$ cat config.mk
export PLATFORM = ihp-sg13g2
export DESIGN_NAME = key_gesture
export DESIGN_NICKNAME = d
export VERILOG_FILES = /design/src/rtl/key_pkg.sv /design/src/rtl/key_edge.sv /design/src/rtl/key_gesture.sv
export SDC_FILE = /design/constraint.sdc
export NUM_CORES = 1
export LEC_CHECK = 0
export ABC_AREA = 1
export BUFFER_PORTS_ARGS = -buffer_cell sg13g2_buf_2
export CAP_MARGIN = 20
export CELL_PAD_IN_SITES_DETAIL_PLACEMENT = 0
export CELL_PAD_IN_SITES_GLOBAL_PLACEMENT = 1
export CORE_MARGIN = 22
export CORE_UTILIZATION = 48
export DETAILED_ROUTE_END_ITERATION = 8
export PLACE_DENSITY_LB_ADDON = 0.1
export SLEW_MARGIN = 20
export SYNTH_ARGS = -nofsm -noshare
export SYNTH_HDL_FRONTEND = slang
export SYNTH_SLANG_ARGS = --single-unit
$ cat constraint.sdc
create_clock -name clk -period 2.6 [get_ports clk]
set_input_delay 0 -clock clk [delete_from_list [all_inputs] [get_ports clk]]
set_output_delay 0 -clock clk [all_outputs]
set_load 0.01 [all_outputs]
$ cat src/rtl/key_pkg.sv
// Shared state encoding and default 50 MHz timing for the key gesture path.
package key_pkg;

    localparam int unsigned CNT_W = 30;

    localparam logic [CNT_W-1:0] LONG_CYC   = 30'd50_000_000;
    localparam logic [CNT_W-1:0] DBL_CYC    = 30'd15_000_000;
    localparam logic [CNT_W-1:0] REPEAT_CYC = 30'd5_000_000;

    typedef enum logic [2:0] {
        IDLE      = 3'd0,
        PRESS1    = 3'd1,
        WAIT2     = 3'd2,
        PRESS2    = 3'd3,
        LONG_HOLD = 3'd4
    } state_e;

endpackage

$ cat src/rtl/key_edge.sv
// Registers the debounced key level and flags its falling (press) and rising (release) edges.
module key_edge (
    input  logic clk,
    input  logic rst,
    input  logic key_lvl,
    output logic key_r,
    output logic fall,
    output logic rise
);

    logic r_key;

    // Reset to "released" so a key held through reset is seen as a fresh press.
    always_ff @(posedge clk or posedge rst) begin
        if (rst) begin
            r_key <= 1'b1;
        end else begin
            r_key <= key_lvl;
        end
    end

    assign key_r = r_key;
    assign fall  = r_key & ~key_lvl;
    assign rise  = ~r_key & key_lvl;

endmodule

$ cat src/rtl/key_gesture.sv
// Classifies debounced key activity into short, long, double-click and auto-repeat pulses.
module key_gesture #(
    parameter int unsigned      CNT_W      = key_pkg::CNT_W,
    parameter logic [CNT_W-1:0] LONG_CYC   = key_pkg::LONG_CYC,
    parameter logic [CNT_W-1:0] DBL_CYC    = key_pkg::DBL_CYC,
    parameter logic [CNT_W-1:0] REPEAT_CYC = key_pkg::REPEAT_CYC
) (
    input  logic clk,
    input  logic rst,
    input  logic key_lvl,
    output logic pressed,
    output logic short_pulse,
    output logic long_pulse,
    output logic double_pulse,
    output logic repeat_pulse
);

    import key_pkg::*;

    localparam logic [CNT_W-1:0] LONG_LAST = LONG_CYC - CNT_W'(1);
    localparam logic [CNT_W-1:0] DBL_LAST  = DBL_CYC - CNT_W'(1);
    localparam logic [CNT_W-1:0] REP_LAST  = REPEAT_CYC - CNT_W'(1);
    localparam logic [CNT_W-1:0] CNT_MAX   = '1;

    logic             w_key_r;
    logic             w_fall;
    logic             w_rise;
    state_e           r_state;
    state_e           w_state_nxt;
    logic [CNT_W-1:0] r_cnt;
    logic             w_cnt_clr;
    logic             w_short_nxt;
    logic             w_long_nxt;
    logic             w_dbl_nxt;
    logic             w_rep_nxt;
    logic             r_short;
    logic             r_long;
    logic             r_dbl;
    logic             r_rep;

    key_edge u_key_edge (
        .clk     (clk),
        .rst     (rst),
        .key_lvl (key_lvl),
        .key_r   (w_key_r),
        .fall    (w_fall),
        .rise    (w_rise)
    );

    // Edge events take priority over coincident timeouts in every state.
    always_comb begin
        w_state_nxt = r_state;
        w_cnt_clr   = 1'b0;
        w_short_nxt = 1'b0;
        w_long_nxt  = 1'b0;
        w_dbl_nxt   = 1'b0;
        w_rep_nxt   = 1'b0;
        case (r_state)
            IDLE: begin
                if (w_fall) w_state_nxt = PRESS1;
            end
            PRESS1: begin
                if (w_rise) begin
                    w_state_nxt = WAIT2;
                end else if (r_cnt == LONG_LAST) begin
                    w_long_nxt  = 1'b1;
                    w_state_nxt = LONG_HOLD;
                end
            end
            WAIT2: begin
                if (w_fall) begin
                    w_dbl_nxt   = 1'b1;
                    w_state_nxt = PRESS2;
                end else if (r_cnt == DBL_LAST) begin
                    w_short_nxt = 1'b1;
                    w_state_nxt = IDLE;
                end
            end
            PRESS2: begin
                if (w_rise) w_state_nxt = IDLE;
            end
            LONG_HOLD: begin
                if (w_rise) begin
                    w_state_nxt = IDLE;
                end else if (r_cnt == REP_LAST) begin
                    w_rep_nxt = 1'b1;
                    w_cnt_clr = 1'b1;
                end
            end
            default: w_state_nxt = IDLE;
        endcase
        if (w_state_nxt != r_state) w_cnt_clr = 1'b1;
    end

    always_ff @(posedge clk or posedge rst) begin
        if (rst) begin
            r_state <= IDLE;
            r_cnt   <= '0;
            r_short <= 1'b0;
            r_long  <= 1'b0;
            r_dbl   <= 1'b0;
            r_rep   <= 1'b0;
        end else begin
            r_state <= w_state_nxt;
            // Saturate in states without a timeout so an idle counter never wraps.
            if (w_cnt_clr) begin
                r_cnt <= '0;
            end else if (r_cnt != CNT_MAX) begin
                r_cnt <= r_cnt + CNT_W'(1);
            end
            r_short <= w_short_nxt;
            r_long  <= w_long_nxt;
            r_dbl   <= w_dbl_nxt;
            r_rep   <= w_rep_nxt;
        end
    end

    assign pressed      = ~w_key_r;
    assign short_pulse  = r_short;
    assign long_pulse   = r_long;
    assign double_pulse = r_dbl;
    assign repeat_pulse = r_rep;

endmodule
==> reports/qor.csv, run 1 <==
metric,value,unit
final cell count without fillers,281,
max-fanout violation count,0,
CP required,2.70,ns
synthesized area,3650,um2
Routed Metal2 length,2.95,mm
Fillers,411,
maximum VDD drop,2.90,mV
CTS root buf,buf_4,
PnR worst setup slack,0.376,ns
worst r2r path cells,12,
Synth Area per Inst,14.5,um2
Hold Crit Class,in2async,
outcome,"complete, no violations",
crit path DAT,2.33,ns
Reg2Reg Capture Point,r_cnt[4]$_DFFE_PP0P_,
post-layout util,54.2,%
Synth Instances,252,
CTS tree,built,
drt drc,0,
core footprint,7220,um2
1st-iter DRT viols,57,
unrepaired setup endpoints after global routing,false,
Total GRT Usage,4.95,%
via count,1686,
Setup Skew,0.00293,ns
Leakage,222,nW
"reg-to-reg slack, setup",0.38,ns
share of cells above drive strength 1,8.90,%
slew margin rel.,86.6,%
"Reg clk slew, reported paths",0.04,ns
pwr/cell area,325,nW/um2
Clock Latency Late Sink,0.22,ns
highest clock rate,450,MHz
final setup violation count,0,
H-tree Lvls,3,
Crit Reg-Reg Startpoint,r_cnt[0]$_DFFE_PP0P_,
"Max FO, Critical Path",8,
vias in the first global route,1720,
Ports,8,
Synth area leader,dfrbpq_1,
tapcell count,0,
vias per cell,6.00,
initial antenna violation count,0,
CP Class,reg2reg,
maximum clock path buffer count,2,
Total Die Area,17200,um2
Metal3 wire length,2.63,mm
Die Wd,131,um
syn nets,255,
Startpoint Class,flop,
dpl ws,0.252,ns
Synth area leaders,"dfrbpq_1 (51%), nand2_1 (14%), nand3_1 (7.0%), inv_1 (5.4%), nand4_1 (3.6%)",
synthesized flop and latch total,38,
Cell Rows,22,
layout overhead on the synthesized area,7.21,%
wire per inst,20.3,um
Pre-antenna DRT Iters,4,
Die Ht,131,um
design area,3910,um2
"wirelength, routed",5.71,mm
final total power,1.27,mW
CTS sink cnt,38,
# diodes,0,
Inst Count DP,266,
part of the cycle the worst path needs,85.6,%
first-pass GRT wire length,9.77,mm
ANT nets after route,0,
share of the synthesized area in the top cell type,51.0,%
Final min period,2.22,ns
GP Congestion,0.491,
CTS Buf Count,9,
global route total overflow,0,
multi-input logic area,1510,um2
routed wl Metal4,131,um
count of cell types in the netlist,21,
fin. max-slew vios,0,
nets,284,
WHS,0.0406,ns
Syn. warnings,1,
crit end category,flop,
Worst-Margin Slew,0.335,ns
sequential cell area,1860,um2
port bufs,7,
uppermost routed layer,Metal4,
"Seq/Total Area, Yosys",51.0,%
endpoints failing hold,0,
DP HPWL,4.34,mm
Sum Neg Setup Slack,0,ns
dpl cell area,3730,um2
Initial Util,50.5,%
MaxCap Viol Count,0,
largest net degree at the start of global routing,9,
[flip-flops by register name, indices dropped and copies added (netlist names)]
signal            cells
r_cnt                30
r_state               3
double_pulse          1
long_pulse            1
repeat_pulse          1
short_pulse           1
u_key_edge.key_r      1
[layer usage]
layer   global-route usage, %  vias up
Metal4                      0        0
Metal2                   12.1      748
Metal5                      0        -
Metal1                      -      908
Metal3                   8.16       30
[cells by family (layout without fill, tap and decap cells)]
logic type,after synthesis,after routing,synth area share [%]
AO/OA/AOI/OAI,9,9,2.24
buffers and inverters,42,71,7.65
AND/OR/NAND/NOR,161,161,38.3
XOR/XNOR,2,2,0.795
flip-flops,38,38,51.0
[critical path: stages (launching register included)]
cell and delay [ns]:
dfrbpq_1 0.20, nand2_2 0.09, nor3_2 0.12, nand4_1 0.24, nor3_2 0.17, nand4_1 0.26, nor3_2 0.22, nand4_1 0.19
nor3_2 0.15, nand4_1 0.15, buf_4 0.12, buf_1 0.15, nand2_1 0.06
[Yosys cell counts (all sizes together)]
master	count
xnor2	2
or2	3
buf	6
dfrbpq	38
nor2	11
nand3	28
nand2	71
nand2b	9
nor2b	6
inv	36
nor3	8
a21oi	4
nand4	12
nand3b	3
nor4	10
o21ai	5
[placed cells by master, fill, tap and decap left out, drive strengths merged]
master       instances
nand3               28
nand3b               3
buf                 32
nand4               12
nor2b                6
or2                  3
nand2b               9
nand2               71
dfrbpq              38
nor2                11
xnor2                2
nor4                10
nor3                 8
dlygate4sd3          1
a21oi                4
o21ai                5
inv                 38
[cell type report]
type / count / share of cell area (%)
clock inverters: 2 / 0.278
inverters: 36 / 5.01
repair buffers: 24 / 5.24
clock buffers: 9 / 3.34
multi-input cells: 172 / 38.6
flip-flops and latches: 38 / 47.6
[power breakdown]
group | internal [mW] | switching (mW) | total [mW]
Combinational | 0.0540 | 0.103 | 0.157
Sequential | 0.843 | 0.0156 | 0.859
Clock | 0.129 | 0.126 | 0.255
Total | 1.03 | 0.244 | 1.27
[worst max path at each step]
stage | start | end | slack (ns) | cells past startpoint
3_3_place_gp | r_cnt[0]$_DFFE_PP0P_ | r_cnt[2]$_DFFE_PP0P_ | 0.37 | 11
5_1_grt | r_cnt[0]$_DFFE_PP0P_ | r_cnt[3]$_DFFE_PP0P_ | 0.06 | 12
4_1_cts | r_cnt[0]$_DFFE_PP0P_ | r_cnt[4]$_DFFE_PP0P_ | 0.23 | 11
2_1_floorplan | r_cnt[0]$_DFFE_PP0P_ | r_cnt[12]$_DFFE_PP0P_ | 0.79 | 12
6_report | r_cnt[0]$_DFFE_PP0P_ | r_cnt[4]$_DFFE_PP0P_ | 0.38 | 12
3_5_place_dp | r_cnt[0]$_DFFE_PP0P_ | r_cnt[4]$_DFFE_PP0P_ | 0.25 | 11
[timing repair]
action                     4_1_cts  5_1_grt
setup buffers                    0        3
hold buffers                     1        0
setup endpoints to repair        0       24
gates resized for setup          0        0
hold endpoints to repair         1        0
Note: power is estimated with default switching activity, not from simulation.
==> run 2, diff against run 1 <==
==> constraint.sdc (replaced) <==
create_clock -name clk -period 2.35 [get_ports clk]
set_input_delay 0 -clock clk [delete_from_list [all_inputs] [get_ports clk]]
set_output_delay 0 -clock clk [all_outputs]
set_load 0.01 [all_outputs]
==> run 2 against run 1 <==
Utilization is 0.15 points higher; first-iteration DRC count up 65%; total power up 11%; non-clock buffer count is 1 higher; register-to-register slack lost 0.13 ns; clock power grew 15%; critical path depth increased by 1; worst hold slack lost 0.0074 ns; via count shrank 0.71%; cell area grew 0.28%; setup slack worse by 0.13 ns; critical endpoint is now r_cnt[0]$_DFFE_PP0P_; largest cell class unchanged.
==> reports/qor.csv, run 2 (synthesis results as in run 1) <==
metric,value,unit,change
Fillers,414,,+0.73%
DP HPWL,4.43,mm,+2.0%
"Reg clk slew, reported paths",0.04,ns,about the same
share of cells above drive strength 1,9.57,%,+0.68 points
CTS sink cnt,38,,unchanged
CP max stage delay,0.25,ns,about the same
CTS tree,built,,
Sum Neg Setup Slack,0,ns,unchanged
crit-path leading delay family,simple AND/OR/NAND/NOR gates,,
slew margin rel.,85.1,%,-1.6 points
drt drc,0,,unchanged
worst r2r path cells,13,,+1
unrepaired setup endpoints after global routing,false,,
slowest CP cell,nand4_1,,
Total Die Area,17200,um2,unchanged
Cell Rows,22,,unchanged
# diodes,0,,unchanged
part of the cycle the worst path needs,89.6,%,+4.1 points
highest clock rate,475,MHz,+5.6%
Total GRT Usage,5.02,%,+0.070 points
vias per cell,5.94,,-1.1%
sequential cell area,1860,um2,unchanged
global route total overflow,0,,unchanged
critical-path cell list,nand2_2 -> nor3_2 -> nand4_1 -> buf_2 -> nor3_2 -> nand4_1 -> nor3_2 -> nand4_1 -> nor3_2 -> nand4_1 -> buf_2 -> buf_2 -> nand2_1,,
maximum clock path buffer count,2,,unchanged
number of flip-flops in the largest register,30,,unchanged
core footprint,7220,um2,unchanged
via count,1674,,-0.71%
fin. max-slew vios,0,,unchanged
wire per inst,20.6,um,+1.4%
Startpoint Class,flop,,
crit end category,flop,,
Die Ht,131,um,unchanged
maximum VDD drop,2.15,mV,-26%
GP Congestion,0.496,,+0.96%
H-tree Lvls,3,,unchanged
final total power,1.42,mW,+11%
most frequent cells in the layout,"nand2_1 (70), inv_1 (38), dfrbpq_1 (38)",,
Largest regs,"r_cnt x30, r_state x3",,
port bufs,7,,unchanged
Setup Skew,0.00735,ns,+0.00442 ns
CP Class,reg2reg,,
Initial Util,50.5,%,unchanged
Hold Crit Class,in2async,,
MaxCap Viol Count,0,,unchanged
pwr/cell area,361,nW/um2,+11%
multi-input logic area,1510,um2,unchanged
Leakage,221,nW,-0.43%
crit path DAT,2.21,ns,-0.12 ns
max-fanout violation count,0,,unchanged
CTS Buf Count,9,,unchanged
"Most flops, register",r_cnt,,
"wirelength, routed",5.81,mm,+1.8%
CTS root buf,buf_4,,
"commonest non-fill, non-tap cell in the layout",nand2_1,,
PostCTS Resize Cnt,0,,unchanged
Critical Path Stages,13,,+1
largest net degree at the start of global routing,9,,unchanged
vias in the first global route,1702,,-1.0%
layout overhead on the synthesized area,7.51,%,
Worst-Margin Slew,0.374,ns,+0.0391 ns
1st-iter DRT viols,94,,+65%
tapcell count,0,,unchanged
ANT nets after route,0,,unchanged
Pre-antenna DRT Iters,4,,unchanged
Die Wd,131,um,unchanged
CP required,2.46,ns,-0.24 ns
final setup violation count,0,,unchanged
Ports,8,,unchanged
nets,285,,+0.35%
CP bufs+invs,3,,+1
Final min period,2.11,ns,-0.118 ns
outcome,"complete, no violations",,
Clock Latency Late Sink,0.23,ns,about the same
initial antenna violation count,0,,unchanged
"Max FO, Critical Path",8,,unchanged
first-pass GRT wire length,9.76,mm,-0.14%
endpoints failing hold,0,,unchanged
[run 2: cell count changes in the layout (fill, tap and decap cells not counted), sizes merged]
cell  change
buf       +1
[run 2: power breakdown]
part | switching (mW) | internal [mW] | total, mW
Clock | 0.149 | 0.143 | 0.292
Sequential | 0.0174 | 0.932 | 0.950
Combinational | 0.114 | 0.0598 | 0.173
[run 2: final timing paths]
kind / to / startpoint / slack (ns)
setup / recovery: r_cnt[0]$_DFFE_PP0P_ / r_cnt[0]$_DFFE_PP0P_ / 0.24
hold / removal: r_cnt[21]$_DFFE_PP0P_ / rst / 0.03
setup reg to reg: r_cnt[0]$_DFFE_PP0P_ / r_cnt[0]$_DFFE_PP0P_ / 0.24
hold reg to reg: r_cnt[28]$_DFFE_PP0P_ / r_cnt[29]$_DFFE_PP0P_ / 0.33
max in group asynchronous: r_cnt[10]$_DFFE_PP0P_ / rst / 1.76
min in group clk: u_key_edge.key_r$_DFF_PP1_ / key_lvl / 0.26
[run 2: per-stage QoR]
stage | hold WS (ns) | area (um2) | std cells | setup slack (ns) | utilization (%)
2_1_floorplan | 0.0508 | 3650 | 252 | 0.538 | -
3_3_place_gp | 0.126 | 3740 | 267 | 0.318 | 51.8
3_5_place_dp | 0.131 | 3740 | 267 | 0.215 | 51.8
4_1_cts | 0.0251 | 3900 | 279 | 0.194 | 54.0
5_1_grt | 0.0180 | 3920 | 282 | 0.0177 | 54.3
6_report | 0.0332 | 3920 | 282 | 0.243 | 54.3
[run 2: area by class of cell]
| cell class | instances | share of cell area (%) |
|---|---|---|
| sequential | 38 | 47.4 |
| clock buffer | 9 | 3.33 |
| inverter | 36 | 4.99 |
| timing repair buffer | 25 | 5.50 |
| clock inverter | 2 | 0.277 |
| multi-input combinational | 172 | 38.5 |
[run 2: metal layers]
layer	share of wire (%)	up-vias	routed length (um)	GRT usage [%]
Metal4	2.4	0	139	0
Metal5	0	-	0	0
Metal1	-	911	-	-
Metal2	52	740	3020	12.8
Metal3	46	23	2650	7.92
[run 2: repair_timing]
item                                   4_1_cts  5_1_grt
endpoints found under the hold margin        1        0
hold buffers                                 1        0
setup endpoints to repair                    0       16
setup buffers                                0        3
==> run 3, diff against run 2 <==
--- a/config.mk
+++ b/config.mk
@@ -10,7 +10,6 @@
 export CAP_MARGIN = 20
 export CELL_PAD_IN_SITES_DETAIL_PLACEMENT = 0
 export CELL_PAD_IN_SITES_GLOBAL_PLACEMENT = 1
-export CORE_MARGIN = 22
 export CORE_UTILIZATION = 48
 export DETAILED_ROUTE_END_ITERATION = 8
 export PLACE_DENSITY_LB_ADDON = 0.1
==> run 3 against run 2 <==
Utilization down 0.13 points; count of clock-buffer cells in the layout unchanged; highest routed layer unchanged; setup slack improved by 0.070 ns; critical endpoint is now r_cnt[25]$_DFFE_PP0P_; combinational power fell by 5%; via count down 1.4%; largest cell class unchanged; sequential share of layout area up 0.11 points.
==> reports/qor.csv, run 3 (synthesis results as in run 1) <==
metric,value,unit,change
crit end category,flop,,
crit path DAT,2.15,ns,-0.06 ns
Cell Rows,22,,unchanged
outcome,"complete, no violations",,
most frequent cells in the layout,"nand2_1 (70), inv_1 (38), dfrbpq_1 (38)",,
endpoints failing hold,0,,unchanged
DP HPWL,4.29,mm,-3.2%
combinational share of power,11.7,%,-0.6 points
Hold Crit Class,in2async,,
Clock Latency Late Sink,0.23,ns,about the same
Sw Share,19.3,%,-0.44 points
initial antenna violation count,0,,unchanged
"wirelength, routed",5.62,mm,-3.3%
Clock power frac,20.6,%,about the same
Total GRT Usage,5.85,%,+0.82 points
critical-path cell list,nand2_2 -> nor3_2 -> nand4_1 -> buf_2 -> nor3_2 -> nand4_1 -> nor3_2 -> nand4_1 -> nor3_2 -> nand4_1 -> buf_4 -> buf_1 -> nand2_1,,
unrepaired setup endpoints after global routing,false,,
"Reg clk slew, reported paths",0.04,ns,about the same
nets,284,,-0.35%
Int Pwr,1.13,mW,-0.25%
vias per cell,5.87,,-1.1%
PostCTS Resize Cnt,0,,unchanged
pwr/cell area,359,nW/um2,-0.57%
multi-input logic area,1510,um2,unchanged
max-fanout violation count,0,,unchanged
"Max FO, Critical Path",7,,-1
largest net degree at the start of global routing,9,,unchanged
# diodes,0,,unchanged
GP Congestion,0.436,,-12%
Sum Neg Setup Slack,0,ns,unchanged
CTS Buf Count,9,,unchanged
dpl ws,0.124,ns,-0.0905 ns
via count,1650,,-1.4%
"commonest non-fill, non-tap cell in the layout",nand2_1,,
Die Ht,122,um,-6.9%
sequential cell area,1860,um2,unchanged
Initial Util,50.5,%,unchanged
MaxCap Viol Count,0,,unchanged
"Most flops, register",r_cnt,,
Worst-Margin Slew,0.361,ns,-0.0130 ns
highest clock rate,491,MHz,+3.4%
Pre-antenna DRT Iters,4,,unchanged
H-tree Lvls,3,,unchanged
Sequential Power Share,67.7,%,+0.6 points
Setup Skew,0.00658,ns,-0.000765 ns
Leakage,223,nW,+0.82%
CTS sink cnt,38,,unchanged
PnR worst setup slack,0.313,ns,+0.0695 ns
port bufs,7,,unchanged
Ports,8,,unchanged
Final min period,2.04,ns,-0.0695 ns
Largest regs,"r_cnt x30, r_state x3",,
wire per inst,20.0,um,-2.9%
CTS tree,built,,
number of flip-flops in the largest register,30,,unchanged
Fillers,412,,-0.48%
CP Class,reg2reg,,
Metal3 wire length,2.59,mm,-2.5%
maximum clock path buffer count,2,,unchanged
first-pass GRT wire length,9.53,mm,-2.4%
slowest CP cell,nand4_1,,
1st-iter DRT viols,109,,+16%
tapcell count,0,,unchanged
global route total overflow,0,,unchanged
Routed Metal2 length,2.92,mm,-3.1%
share of cells above drive strength 1,9.25,%,-0.32 points
CTS root buf,buf_4,,
Die Wd,122,um,-6.9%
Psw,0.271,mW,-3.0%
vias in the first global route,1721,,+1.1%
core footprint,7220,um2,unchanged
layout overhead on the synthesized area,7.26,%,
fin. max-slew vios,0,,unchanged
slew margin rel.,85.6,%,+0.52 points
maximum VDD drop,2.23,mV,+4.0%
ANT nets after route,0,,unchanged
CP required,2.46,ns,about the same
Total Die Area,14900,um2,-13%
final setup violation count,0,,unchanged
part of the cycle the worst path needs,86.7,%,-3.0 points
routed wl Metal4,111,um,-20%
Startpoint Class,flop,,
drt drc,0,,unchanged
CP max stage delay,0.23,ns,-0.02 ns
[run 3: critical path: cells and delay by family, from the launching register on]
family | cells | cell delay (ns)
buffers and inverters | 3 | 0.37
DFF | 1 | 0.20
and+or+nand+nor | 10 | 1.35
[run 3: metal layers]
metal | vias to the layer above | track usage, % | part of all wire [%]
Metal5 | - | 0 | 0
Metal3 | 23 | 9.63 | 46
Metal2 | 720 | 14.3 | 52
Metal4 | 0 | 0 | 2.0
Metal1 | 907 | - | -
[run 3: final cells by class]
class                           count  share of cell area [%]
Inverter                           36                    5.00
Clock buffer                        9                    3.34
Clock inverter                      2                   0.278
Sequential cell                    38                    47.5
Multi-Input combinational cell    172                    38.6
Timing Repair Buffer               24                    5.28
[run 3: final timing paths]
| kind | from | endpoint | slack (ns) | cells after the start |
|---|---|---|---|---|
| min in group clk | key_lvl | u_key_edge.key_r$_DFF_PP1_ | 0.25 | 3 |
| min | rst | r_cnt[26]$_DFFE_PP0P_ | 0.06 | 2 |
| max reg2reg | r_cnt[0]$_DFFE_PP0P_ | r_cnt[25]$_DFFE_PP0P_ | 0.31 | 13 |
| min reg2reg | r_cnt[29]$_DFFE_PP0P_ | r_cnt[28]$_DFFE_PP0P_ | 0.32 | 2 |
| max | r_cnt[0]$_DFFE_PP0P_ | r_cnt[25]$_DFFE_PP0P_ | 0.31 | 13 |
| max in group asynchronous | rst | r_cnt[13]$_DFFE_PP0P_ | 1.77 | 4 |
[run 3: repair_timing]
action	in CTS	in global routing
hold buffers	1	0
setup endpoints to repair	0	28
endpoints found under the hold margin	1	0
setup buffers	0	3
[run 3: power by group through the flow]
stage	clock network [mW]	logic, mW	registers [mW]
global placement	0	0.169	0.960
global route	0.321	0.188	0.953
CTS	0.297	0.168	0.950
detailed placement	0	0.166	0.961
finish	0.289	0.165	0.950
floorplan	0	0.127	0.958
[run 3: stage by stage]
| stage | instance area [um2] | cells | hold WS (ns) | utilization [%] | power [mW] |
|---|---|---|---|---|---|
| floorplan | 3650 | 252 | 0.0508 | - | 1.08 |
| global placement | 3730 | 266 | 0.126 | 51.6 | 1.13 |
| detailed placement | 3730 | 266 | 0.133 | 51.6 | 1.13 |
| CTS | 3880 | 278 | 0.0563 | 53.8 | 1.41 |
| global route | 3920 | 281 | 0.0568 | 54.2 | 1.46 |
| finish | 3920 | 281 | 0.0553 | 54.2 | 1.40 |
